### src/rtl/card_pkg.sv
// ---------------------------------------------------------------------------
// card_pkg
// Shared definitions for the baccarat hand datapath: card/score width, the
// rank codes that carry special meaning, and the rank-to-value mapping used
// by the score adders.
// ---------------------------------------------------------------------------
package card_pkg;

    localparam int CARD_W = 4;

    localparam logic [CARD_W-1:0] RANK_EMPTY = 4'd0;
    localparam logic [CARD_W-1:0] RANK_ACE   = 4'd1;
    localparam logic [CARD_W-1:0] RANK_TEN   = 4'd10;
    localparam logic [CARD_W-1:0] RANK_KING  = 4'd13;

    // Ace..9 count at face value; 10, J, Q, K and an empty slot are worth 0.
    function automatic logic [CARD_W-1:0] card_value(input logic [CARD_W-1:0] rank);
        if ((rank >= RANK_ACE) && (rank < RANK_TEN))
            return rank;
        else
            return RANK_EMPTY;
    endfunction

endpackage

### src/rtl/card_score.sv
// ---------------------------------------------------------------------------
// card_score
// Combinational baccarat hand score: (value1 + value2 + value3) mod 10.
// Ports:
//   rank1_i, rank2_i, rank3_i  raw ranks of the three hand slots (0 = empty)
//   score_o                    hand score, 0..9
// ---------------------------------------------------------------------------
module card_score
    import card_pkg::*;
(
    input  logic [CARD_W-1:0] rank1_i,
    input  logic [CARD_W-1:0] rank2_i,
    input  logic [CARD_W-1:0] rank3_i,
    output logic [CARD_W-1:0] score_o
);

    // Three values of at most 9 each: the sum never exceeds 27, so 5 bits
    // suffice and a two-step subtract replaces a general modulo.
    logic [4:0] sum_w;

    always_comb begin
        sum_w = 5'(card_value(rank1_i)) + 5'(card_value(rank2_i)) + 5'(card_value(rank3_i));
        if (sum_w >= 5'd20)
            score_o = CARD_W'(sum_w - 5'd20);
        else if (sum_w >= 5'd10)
            score_o = CARD_W'(sum_w - 5'd10);
        else
            score_o = CARD_W'(sum_w);
    end

endmodule

### src/rtl/card_datapath.sv
// ---------------------------------------------------------------------------
// card_datapath
// Hand datapath feeding the baccarat dealing/scoring state machine.
// Captures new_card into one of six hand slots on its load strobe, rejects
// illegal loads with a sticky error flag, and counts cards per hand.
// Ports:
//   slow_clock            clock, rising edge
//   resetb                asynchronous active-low reset
//   new_card              rank being dealt (1..13)
//   load_pcard1/2/3       player slot load strobes
//   load_dcard1/2/3       dealer slot load strobes
//   pcard_out1/2/3        registered player ranks (0 = empty)
//   dcard_out1/2/3        registered dealer ranks (0 = empty)
//   pscore, dscore        combinational hand scores, 0..9
//   pcard3                raw rank of player slot 3
//   pcount, dcount        filled slot counts per hand, 0..3
//   load_err              sticky illegal-load flag
// ---------------------------------------------------------------------------
module card_datapath
    import card_pkg::*;
(
    input  logic              slow_clock,
    input  logic              resetb,
    input  logic [CARD_W-1:0] new_card,
    input  logic              load_pcard1,
    input  logic              load_pcard2,
    input  logic              load_pcard3,
    input  logic              load_dcard1,
    input  logic              load_dcard2,
    input  logic              load_dcard3,
    output logic [CARD_W-1:0] pcard_out1,
    output logic [CARD_W-1:0] pcard_out2,
    output logic [CARD_W-1:0] pcard_out3,
    output logic [CARD_W-1:0] dcard_out1,
    output logic [CARD_W-1:0] dcard_out2,
    output logic [CARD_W-1:0] dcard_out3,
    output logic [CARD_W-1:0] pscore,
    output logic [CARD_W-1:0] dscore,
    output logic [CARD_W-1:0] pcard3,
    output logic [1:0]        pcount,
    output logic [1:0]        dcount,
    output logic              load_err
);

    // Slot order: 0..2 player cards 1..3, 3..5 dealer cards 1..3.
    logic [5:0]        load_vec;
    logic [CARD_W-1:0] slot_q [6];
    logic [CARD_W-1:0] slot_d [6];
    logic [1:0]        pcount_q, pcount_d;
    logic [1:0]        dcount_q, dcount_d;
    logic              err_q, err_d;

    logic              rank_ok;
    logic              single_strobe;
    logic              hit_full;
    logic              load_ok;

    assign load_vec = {load_dcard3, load_dcard2, load_dcard1,
                       load_pcard3, load_pcard2, load_pcard1};

    always_comb begin
        rank_ok       = (new_card >= RANK_ACE) && (new_card <= RANK_KING);
        single_strobe = $onehot(load_vec);

        // With exactly one strobe this flags an occupied target slot; with
        // several strobes the load is rejected regardless.
        hit_full = 1'b0;
        for (int i = 0; i < 6; i++) begin
            if (load_vec[i] && (slot_q[i] != RANK_EMPTY))
                hit_full = 1'b1;
        end

        load_ok = single_strobe && rank_ok && !hit_full;

        for (int i = 0; i < 6; i++) begin
            slot_d[i] = (load_ok && load_vec[i]) ? new_card : slot_q[i];
        end

        // Each slot loads at most once per hand, so counts stop at 3.
        pcount_d = pcount_q + ((load_ok && (|load_vec[2:0])) ? 2'd1 : 2'd0);
        dcount_d = dcount_q + ((load_ok && (|load_vec[5:3])) ? 2'd1 : 2'd0);

        err_d = err_q | ((|load_vec) && !load_ok);
    end

    always_ff @(posedge slow_clock or negedge resetb) begin
        if (!resetb) begin
            for (int i = 0; i < 6; i++) begin
                slot_q[i] <= RANK_EMPTY;
            end
            pcount_q <= 2'd0;
            dcount_q <= 2'd0;
            err_q    <= 1'b0;
        end else begin
            for (int i = 0; i < 6; i++) begin
                slot_q[i] <= slot_d[i];
            end
            pcount_q <= pcount_d;
            dcount_q <= dcount_d;
            err_q    <= err_d;
        end
    end

    card_score u_pscore (
        .rank1_i (slot_q[0]),
        .rank2_i (slot_q[1]),
        .rank3_i (slot_q[2]),
        .score_o (pscore)
    );

    card_score u_dscore (
        .rank1_i (slot_q[3]),
        .rank2_i (slot_q[4]),
        .rank3_i (slot_q[5]),
        .score_o (dscore)
    );

    assign pcard_out1 = slot_q[0];
    assign pcard_out2 = slot_q[1];
    assign pcard_out3 = slot_q[2];
    assign dcard_out1 = slot_q[3];
    assign dcard_out2 = slot_q[4];
    assign dcard_out3 = slot_q[5];
    assign pcard3     = slot_q[2];
    assign pcount     = pcount_q;
    assign dcount     = dcount_q;
    assign load_err   = err_q;

endmodule

### config.mk
export PLATFORM = ihp-sg13g2
export DESIGN_NAME = card_datapath
export DESIGN_NICKNAME = d
export VERILOG_FILES = /design/src/rtl/card_pkg.sv /design/src/rtl/card_score.sv /design/src/rtl/card_datapath.sv
export SDC_FILE = /design/constraint.sdc
export NUM_CORES = 1
export LEC_CHECK = 0
export BUFFER_PORTS_ARGS = -buffer_cell sg13g2_buf_2
export CAP_MARGIN = 5
export CORE_MARGIN = 20
export CORE_UTILIZATION = 26
export DETAILED_ROUTE_END_ITERATION = 10
export SLEW_MARGIN = 20
export SYNTH_ARGS = -nofsm -noshare
export SYNTH_HDL_FRONTEND = slang
export SYNTH_SLANG_ARGS = --single-unit
### constraint.sdc
create_clock -name slow_clock -period 1.86 [get_ports slow_clock]
set_input_delay 0.372 -clock slow_clock [delete_from_list [all_inputs] [get_ports slow_clock]]
set_output_delay 0.372 -clock slow_clock [all_outputs]
set_load 0.05 [all_outputs]
==> summary.txt, run 1 <==
Outcome
  • Status: finished with violations
  • Failing checks: setup timing

Setup path
  • CP Max Fanout: 5
  • CP Launch Type: register
  • CP arrival: 1.68 ns
  • Kind of critical path: register to output pin
  • Req. time, crit path: 1.49 ns
  • CP endpoint kind: output pin

Route
  • DRT Pass-1 Iters: 4
  • WL/cell: 24.4 um
  • Drt total wl: 9270 um
  • Initial DRC count: 142
  • Vias/cell: 5.78
  • DRC: 0
  • Final ANT Viol Nets: 0
  • Vias: 2,197

Finish
  • Layout Nets: 387
  • Fillers: 883
  • Area of the multi-input gates: 0.00223 mm^2
  • Post-layout instance area: 0.00501 mm^2
  • N_diodes: 0
  • Share of layout cells above drive strength 1: 28.9%
  • Fin cells: 380
  • Area Growth Syn to Fin: 37.2%
  • Register Area: roughly 0.0014 mm^2

Clocking
  • Worst skew pair latency: 0.22 ns
  • CTS Buf Count: 9
  • Clk buf depth: 2
  • CTS clk-pin slew, worst paths: 0.04 ns
  • Hold-fix buffers, CTS: 0
  • CTS tree: done
  • CTS root buf: buf_4
  • Clock Sinks: 29
  • CTS H-tree lvls: 3

Synth
  • Synthesized net count: 254
  • Yosys warning count: 1
  • Ranking of synthesized cells by area: dfrbpq_1, a21o_1, xnor2_1
  • Largest area contributor in the netlist: dfrbpq_1
  • Synth unique cells: 27
  • Area fraction of the dominant cell type after synthesis: 38.9%
  • Yosys reg bits: 29
  • Sequential share of the synthesized area: 38.9%
  • Avg Synthesized Cell Area: 15.1 um^2
  • Syn Inst Count: 242
  • Post-Syn Area: 0.00365 mm^2

Run
  • Max_cap viols: 0

Global routing
  • Remaining Overflow, GRT: 0
  • Initial antenna violation count: 0
  • Global-route wire length before repair: 14,500 um
  • Vias in the first global route: 2,156
  • All-Layer GR Usage: 5.04%
  • Largest net degree at the start of global routing: 9

Placed design
  • IO buf count: 52
  • Area after DPL: between 0.004 and 0.005 mm^2
  • Detail Placement HPWL: roughly 6800 um
  • GP Congestion: 0.511
  • Dpl cells: approximately 300

STA
  • Hold Vio Cnt, Final: 0
  • Max-fanout violation count: 0
  • Final setup vio count: 6
  • Fmax: between 0.4 and 0.5 GHz
  • Setup slack after layout: -0.194 ns
  • Worst-margin pin slew: 0.239 ns
  • Clk_skew: 0.00669 ns
  • Slew headroom: between 90% and 100%
  • Period minus WS final: 2.05 ns
  • Ratio of final minimum period to clock period: 110%
  • Setup TNS: -0.904 ns
  • Final Slew Violations: 0
  • RSZ-0062 raised after global routing: yes

Floorplan
  • Die Area: between 0.02 and 0.03 mm^2
  • Core Footprint: 0.0134 mm^2
  • Starting density of the core: 27.3%
  • Top Ports: 53
  • Rows: 30
  • Die span in x: 159 um
  • Tap cell count: 0
  • Vert. Die Dim: about 160 um

Worst hold path
  • Min-delay worst type: register to register
cell families after synthesis:
group                  Yosys count  share of synthesized area, %
AND/OR/NAND/NOR                 96                          23.7
XOR/XNOR                        35                          13.9
buffers and inverters           11                          1.84
AO/OA/AOI/OAI                   71                          21.6
flip-flops                      29                          38.9
routing by layer:
metal,vias to the layer above,global-route usage [%],routed length (um)
Metal5,-,0,0
Metal3,65,6.70,3610
Metal2,985,14.4,5350
Metal4,0,0,313
Metal1,1147,-,-
cells in the mapped netlist:
master	n
a21o_1	28
a21o_2	2
a21oi_1	18
a221oi_1	4
a22oi_1	6
and2_1	9
and2_2	1
buf_1	4
dfrbpq_1	29
inv_1	7
nand2_1	20
nand2_2	1
nand2b_1	6
nand3_1	9
nand4_1	5
nor2_1	15
nor2_2	5
nor2b_1	4
nor2b_2	4
nor3_1	12
nor3_2	1
nor4_1	1
o21ai_1	13
or3_1	1
or4_1	2
xnor2_1	22
xor2_1	13
state kept, by name, indices dropped and copies added (netlist names):
register    cells
dcard_out1      4
dcard_out2      4
dcard_out3      4
dcount          2
load_err        1
pcard3          4
pcard_out1      4
pcard_out2      4
pcount          2
worst max-delay path, stage by stage (launching register included):
cell and delay (ns):
dfrbpq_2 0.21, nor2b_2 0.12, xor2_1 0.12, xnor2_1 0.16, buf_2 0.12, xor2_1 0.11
xnor2_1 0.15, and2_1 0.13, a21oi_1 0.07, a22oi_1 0.14, buf_8 0.13
cells in the final DEF (no fill, tap or decap), types with 7 or more instances in the layout:
master	netlist	final
a21o_1	28	28
a21oi_1	18	14
and2_1	9	9
buf_1	4	70
buf_2	0	53
buf_4	0	10
dfrbpq_1	29	15
dfrbpq_2	0	14
inv_1	7	9
nand2_1	20	19
nand3_1	9	9
nor2_1	15	15
nor3_1	12	7
o21ai_1	13	13
xnor2_1	22	22
xor2_1	13	13
worst paths after layout:
check	start	endpoint	slack [ns]	cells after the start
min in group asynchronous	resetb	dcard_out1[1]	0.39	1
hold reg to reg	load_err	load_err	0.28	2
setup / recovery	pcard_out2[2]	pscore[1]	-0.19	10
max in group asynchronous	resetb	dcard_out2[1]	1.06	3
setup reg to reg	dcard_out1[3]	pcount[1]	0.29	9
hold / removal	load_err	load_err	0.28	2
what timing repair did:
item | CTS | global route
gates cloned | 0 | 0
gates resized for setup | 26 | 2
hold endpoints to repair | 0 | 0
setup buffers | 51 | 7
endpoints found under the setup margin | 6 | 6
pin swaps | 27 | 13
stage by stage:
stage,worst slack (ns),hold WS [ns],util (%)
3_5_place_dp,0.0193,0.279,32.0
5_1_grt,-0.336,0.308,37.4
3_3_place_gp,0.0552,0.272,32.0
6_report,-0.194,0.282,37.4
4_1_cts,-0.133,0.288,37.1
2_1_floorplan,-0.0789,0.376,-
final cells by class:
| cell class | instances | area share (%) |
|---|---|---|
| clock inverters | 3 | 0.326 |
| flip-flops and latches | 29 | 28.9 |
| clock buffers | 13 | 3.19 |
| repair buffers | 126 | 22.3 |
| inverters | 7 | 0.797 |
| multi-input cells | 202 | 44.6 |
Power of run 1 is not shown: default switching activity piles up to over one toggle a cycle in this logic, so the estimate is an artifact.
==> inputs of run 2 (changes only) <==
Settings changed: ABC_AREA from default to 1, CORE_UTILIZATION 26 to 40.
==> summary.txt, run 2 <==
Outcome
  • Status: finished with violations
  • Failing checks: setup timing

Power and ir drop
  • PwrDens: 251 mW/mm^2
  • Comb power frac: under 10%
  • Pwr Total: 1.22 mW
  • Reg power frac: 66.0%
  • Internal power: 1.01 mW
  • Clock group share of total power: a little over a quarter
  • Leak pwr: 297 nW
  • Sw Pwr: 0.219 mW
  • Sw frac: 17.9%
  • VDD IR max: 0.00300 V

Setup path
  • CP Max Fanout: 5 (unchanged)
  • CP Launch Type: register
  • R2R depth: 11 (+2)
  • Kind of critical path: register to output pin
  • Worst r2r src: dcard_out3[2]
  • CP arrival: 1.55 ns (-0.13 ns)
  • CP Launch Point: dcard_out3[3]
  • Req. time, crit path: 1.49 ns (about the same)
  • CP endpoint kind: output pin

Clocking
  • CTS H-tree lvls: 3 (unchanged)
  • Hold-fix buffers, CTS: 0 (unchanged)
  • Clock Sinks: 29 (unchanged)
  • CTS clk-pin slew, worst paths: 0.04 ns (about the same)
  • Clk buf depth: 2 (unchanged)
  • Worst skew pair latency: 0.22 ns (about the same)
  • CTS tree: done
  • CTS Buf Count: 9 (unchanged)
  • CTS root buf: buf_4

Synth
  • Avg Synthesized Cell Area: 12.2 um^2 (-19%)
  • Post-Syn Area: 0.00387 mm^2 (+6.0%)
  • Synthesized net count: 328 (+29%)
  • Top cells by count, synth: nand2_1, inv_1, dfrbpq_1, nand2_2, nor2_1
  • Sequential share of the synthesized area: 36.7% (-2.2 points)
  • Area fraction of the dominant cell type after synthesis: 36.7% (-2.2 points)
  • Synth unique cells: 27 (unchanged)
  • Ranking of synthesized cells by area: dfrbpq_1, nand2_1, nand2_2
  • Yosys reg bits: 29 (unchanged)
  • Largest area contributor in the netlist: dfrbpq_1
  • Most frequent cell after synthesis: nand2_1
  • Syn Inst Count: 316 (+31%)
  • Main synth FF type: dfrbpq_1
  • Yosys warning count: 1 (unchanged)

Route
  • Final ANT Viol Nets: 0 (unchanged)
  • WL/cell: 20.0 um (-18%)
  • Vias/cell: 5.21 (-10%)
  • DRT Pass-1 Iters: 4 (unchanged)
  • Drt total wl: 8060 um (-13%)
  • Vias: 2,103 (-4.3%)
  • Initial DRC count: 70 (-51%)
  • DRC: 0 (unchanged)

STA
  • Hold Vio Cnt, Final: 0 (unchanged)
  • Ratio of final minimum period to clock period: 104% (-6.9 points)
  • Clk_skew: 0.00424 ns (-0.00245 ns)
  • RSZ-0062 raised after global routing: yes
  • Fmax: 0.519 GHz (+6.6%)
  • Slew headroom: 90.7% (+0.23 points)
  • Setup TNS: -0.309 ns (+0.595 ns)
  • Period minus WS final: 1.93 ns (-0.128 ns)
  • Final Slew Violations: 0 (unchanged)
  • Worst-margin pin slew: 0.233 ns (-0.00569 ns)
  • Setup slack after layout: -0.0660 ns (+0.128 ns)
  • Final setup vio count: 6 (unchanged)
  • Max-fanout violation count: 0 (unchanged)

Global routing
  • All-Layer GR Usage: 5.67% (+0.63 points)
  • Initial antenna violation count: 0 (unchanged)
  • Vias in the first global route: 2,104 (-2.4%)
  • Remaining Overflow, GRT: 0 (unchanged)
  • Largest net degree at the start of global routing: 9 (unchanged)
  • Global-route wire length before repair: 12,200 um (-16%)

Placed design
  • IO buf count: 52 (unchanged)
  • GP Congestion: 0.525 (+2.8%)
  • Detail Placement HPWL: 6240 um (-8.2%)
  • Dpl cells: 369 (+19%)

Floorplan
  • Die Area: 0.0191 mm^2 (-24%)
  • Starting density of the core: 41.8% (+15 points)
  • Core Footprint: 0.00925 mm^2 (-31%)
  • Top Ports: 53 (unchanged)
  • Rows: 25 (-17%)
  • Die span in x: 138 um (-13%)
  • Tap cell count: 0 (unchanged)
  • Vert. Die Dim: 138 um (-13%)

Finish
  • Final core occ: 52.8% (+15 points)
  • Commonest non-fill, non-tap cell in the layout: nand2_1
  • Fin cells: 404 (+6.3%)
  • Fillers: 570 (-35%)
  • Layout Nets: 415 (+7.2%)
  • N_diodes: 0 (unchanged)
  • Share of layout cells above drive strength 1: 35.6% (+6.7 points)
  • Area Growth Syn to Fin: 26.3%
  • Commonest non-fill, non-tap cells in the layout: nand2_1, buf_2, nand2_2

Worst hold path
  • Min-delay src: pcount[1]
  • Min-delay worst type: register to register
  • Hold Crit Depth: 1 (-1)

Run
  • Max_cap viols: 0 (unchanged)
run 2: power groups by stage:
stage | Sequential [mW] | Clock (mW) | Combinational, mW
after floorplan | 0.836 | 0 | 0.0175
after global placement | 0.813 | 0 | 0.0811
after detailed placement | 0.813 | 0 | 0.0819
after CTS | 0.809 | 0.340 | 0.0823
after global routing | 0.810 | 0.367 | 0.0865
final | 0.809 | 0.335 | 0.0812
run 2: path summary, 6_finish.rpt:
| check | to | slack (ns) |
|---|---|---|
| max in group asynchronous | dcard_out1[2] | 1.03 |
| max reg2reg | pcount[1] | 0.49 |
| min | pcount[1] | 0.28 |
| min in group asynchronous | dcount[1] | 0.35 |
| max | dscore[1] | -0.07 |
| min reg2reg | pcount[1] | 0.28 |
run 2: area by class of cell:
type                            count  area (um^2)  share of cell area (%)
Clock buffer                        9          131                    2.67
Clock inverter                      3         16.3                   0.334
Inverter                           42          261                    5.34
Multi-Input combinational cell    241         2270                    46.5
Sequential cell                    29         1440                    29.5
Timing Repair Buffer               80          767                    15.7
run 2: cells by family after synthesis:
family	Yosys count	share of synthesized area, %
AO/OA/AOI/OAI	27	6.66
XOR/XNOR	16	6.00
buffers and inverters	46	7.50
flip-flops	29	36.7
AND/OR/NAND/NOR	198	43.1
run 2: routing by layer:
layer | vias to the layer above | global-route usage [%] | wire [um]
Metal4 | 0 | 0 | 128
Metal5 | - | 0 | 0
Metal2 | 906 | 13.7 | 4200
Metal1 | 1173 | - | -
Metal3 | 24 | 9.45 | 3730
run 2: metrics by stage:
stage / hold WS (ns) / setup slack, ns / area, um^2
floorplan: 0.410 / 0.0190 / 3890
global placement: 0.271 / 0.111 / 4370
detailed placement: 0.277 / 0.0993 / 4370
CTS: 0.282 / -0.0318 / 4790
global route: 0.296 / -0.215 / 4890
finish: 0.281 / -0.0660 / 4890
run 2: worst max-delay path, cell delays in order, from the launching register on:
cell	delay, ns
dfrbpq_2	0.21
inv_4	0.04
nand2_2	0.07
xnor2_1	0.10
xnor2_1	0.11
nor2b_2	0.15
xnor2_1	0.14
buf_1	0.12
nand2_2	0.06
nand2_2	0.06
nand3_1	0.11
nand2_2	0.06
buf_8	0.09
run 2: what timing repair did:
action,CTS,global route
pin swaps,15,20
gates resized for setup,35,14
endpoints found under the setup margin,6,7
setup buffers,18,7
(Power assumes the default switching activity.)
==> inputs of run 3 (changes only) <==
Settings changed: CORE_UTILIZATION 40 to 44, PLACE_DENSITY from default to 0.67.
Clock period 1.86 ns to 1.99 ns, I/O delays scaled along.
==> summary.txt, run 3 (synthesized netlist as in run 2, its figures left out) <==
Outcome
  • Status: completed

Setup path
  • CP arrival: 1.55 ns (about the same)
  • CP endpoint kind: output pin
  • CP Max Fanout: 5 (unchanged)
  • Req. time, crit path: 1.59 ns (+0.10 ns)
  • Kind of critical path: register to output pin
  • CP Launch Type: register

Route
  • Vias: 2,086 (-0.81%)
  • Wire length on Metal4: 86 um (-33%)
  • Detail Route Metal3 WL: 3580 um (-4.0%)
  • Metal2 wire length: 4070 um (-3.2%)
  • WL/cell: 19.5 um (-2.1%)
  • Drt total wl: 7740 um (-4.0%)
  • Final ANT Viol Nets: 0 (unchanged)
  • Initial DRC count: 86 (+23%)
  • DRC: 0 (unchanged)
  • Vias/cell: 5.27 (+1.2%)
  • DRT Pass-1 Iters: 4 (unchanged)

Clocking
  • Clk buf depth: 2 (unchanged)
  • CTS H-tree lvls: 3 (unchanged)
  • CTS tree: done
  • Worst skew pair latency: 0.22 ns (about the same)
  • CTS root buf: buf_4
  • CTS Buf Count: 9 (unchanged)
  • CTS clk-pin slew, worst paths: 0.04 ns (about the same)
  • Hold-fix buffers, CTS: 0 (unchanged)
  • Clock Sinks: 29 (unchanged)

Floorplan
  • Vert. Die Dim: 134 um (-3.3%)
  • Die Area: 0.0179 mm^2 (-6.5%)
  • Tap cell count: 0 (unchanged)
  • Starting density of the core: 45.6% (+3.8 points)
  • Core Footprint: 0.00849 mm^2 (-8.2%)
  • Top Ports: 53 (unchanged)
  • Rows: 24 (-4.0%)
  • Die span in x: 134 um (-3.3%)

STA
  • Slew headroom: 90.9% (+0.21 points)
  • Hold slack: 0.282 ns (+0.00153 ns)
  • Period minus WS final: between 1.5 and 2 ns
  • Setup TNS: 0 ns (+0.309 ns)
  • Final Slew Violations: 0 (unchanged)
  • Fmax: 0.513 GHz
  • Clk_skew: 0.00265 ns (-0.00159 ns)
  • Max-fanout violation count: 0 (unchanged)
  • Hold Vio Cnt, Final: 0 (unchanged)
  • Worst-margin pin slew: 0.228 ns (-0.00525 ns)
  • Ratio of final minimum period to clock period: 98.0%
  • Final setup vio count: 0 (-6)
  • Setup slack after layout: 0.0405 ns (+0.107 ns)
  • RSZ-0062 raised after global routing: yes

Placed design
  • Detail Placement HPWL: 6060 um (-2.8%)
  • IO buf count: 52 (unchanged)
  • GP Congestion: 0.519 (-1.2%)
  • DP Worst Slack: 0.200 ns (+0.101 ns)

Run
  • Max_cap viols: 0 (unchanged)

Power and ir drop
  • VDD IR max: 0.00244 V (-19%)
  • Leak pwr: 258 nW (-13%)
  • PwrDens: 241 mW/mm^2 (-3.7%)

Global routing
  • Remaining Overflow, GRT: 0 (unchanged)
  • Vias in the first global route: 2,110 (+0.29%)
  • Initial antenna violation count: 0 (unchanged)
  • Global-route wire length before repair: 11,600 um (-5.2%)
  • All-Layer GR Usage: 5.93% (+0.26 points)
  • Largest net degree at the start of global routing: 9 (unchanged)

Finish
  • Final core occ: 56.1% (+3.2 points)
  • Commonest non-fill, non-tap cells in the layout: nand2_1, buf_2, inv_1
  • Area Growth Syn to Fin: 23.0%
  • N_diodes: 0 (unchanged)
  • Commonest non-fill, non-tap cell in the layout: nand2_1
  • Share of layout cells above drive strength 1: 32.6% (-3.1 points)
  • Layout Nets: 407 (-1.9%)

Worst hold path
  • Min-delay worst type: register to register
## run 3: repair_timing
action                                 in CTS  in global routing
resized for setup                           4                 29
endpoints found under the hold margin       0                  0
setup endpoints to repair                   3                  6
setup buffers                               0                 15
pin swaps                                   0                 17
## run 3: final timing paths
path,start,end,slack [ns],cells past startpoint
worst max-delay path,dcard_out3[3],dscore[1],0.04,13
worst min-delay path,pcount[1],pcount[1],0.28,1
worst max register to register,dcard_out3[1],dcard_out1[1],0.58,11
worst min register to register,pcount[1],pcount[1],0.28,1
max in group asynchronous,resetb,pcard_out1[2],1.15,3
min in group asynchronous,resetb,dcard_out3[1],0.40,1
## run 3: power by group
part | total, mW | switching [mW] | internal, mW
Clock | 0.316 | 0.146 | 0.169
Sequential | 0.756 | 0.00909 | 0.747
Combinational | 0.0765 | 0.0526 | 0.0238
Total | 1.15 | 0.208 | 0.940
## run 3: final cells by class
class	count	area, um^2
fill	508	3730
multi-input combinational	241	2210
sequential	29	1440
timing repair buffer	72	702
inverter	42	261
clock buffer	9	131
clock inverter	3	16.3
## run 3: critical path, stage by stage, from the launching register on
cell and delay (ns):
dfrbpq_2 0.21, inv_4 0.04, nand2_2 0.07, xnor2_1 0.11, xnor2_1 0.11, nor2b_2 0.16, xnor2_1 0.12, nand2_1 0.07
nand3_1 0.14, nand2_2 0.06, nand2_1 0.06, nand2_2 0.04, nand2_2 0.05, buf_8 0.09
## run 3: metal layers
| metal | vias to the layer above | part of all wire, % | global-route usage [%] |
|---|---|---|---|
| Metal3 | 24 | 46 | 10.6 |
| Metal2 | 900 | 53 | 13.4 |
| Metal1 | 1162 | - | - |
| Metal5 | - | 0 | 0 |
| Metal4 | 0 | 1.1 | 0 |
## run 3: metrics by stage
| step | instances | instance area [um^2] | power, mW |
|---|---|---|---|
| 2_1_floorplan | 316 | 3870 | 0.798 |
| 3_3_place_gp | 369 | 4350 | 0.836 |
| 3_5_place_dp | 369 | 4350 | 0.837 |
| 4_1_cts | 381 | 4510 | 1.15 |
| 5_1_grt | 396 | 4760 | 1.19 |
| 6_report | 396 | 4760 | 1.15 |
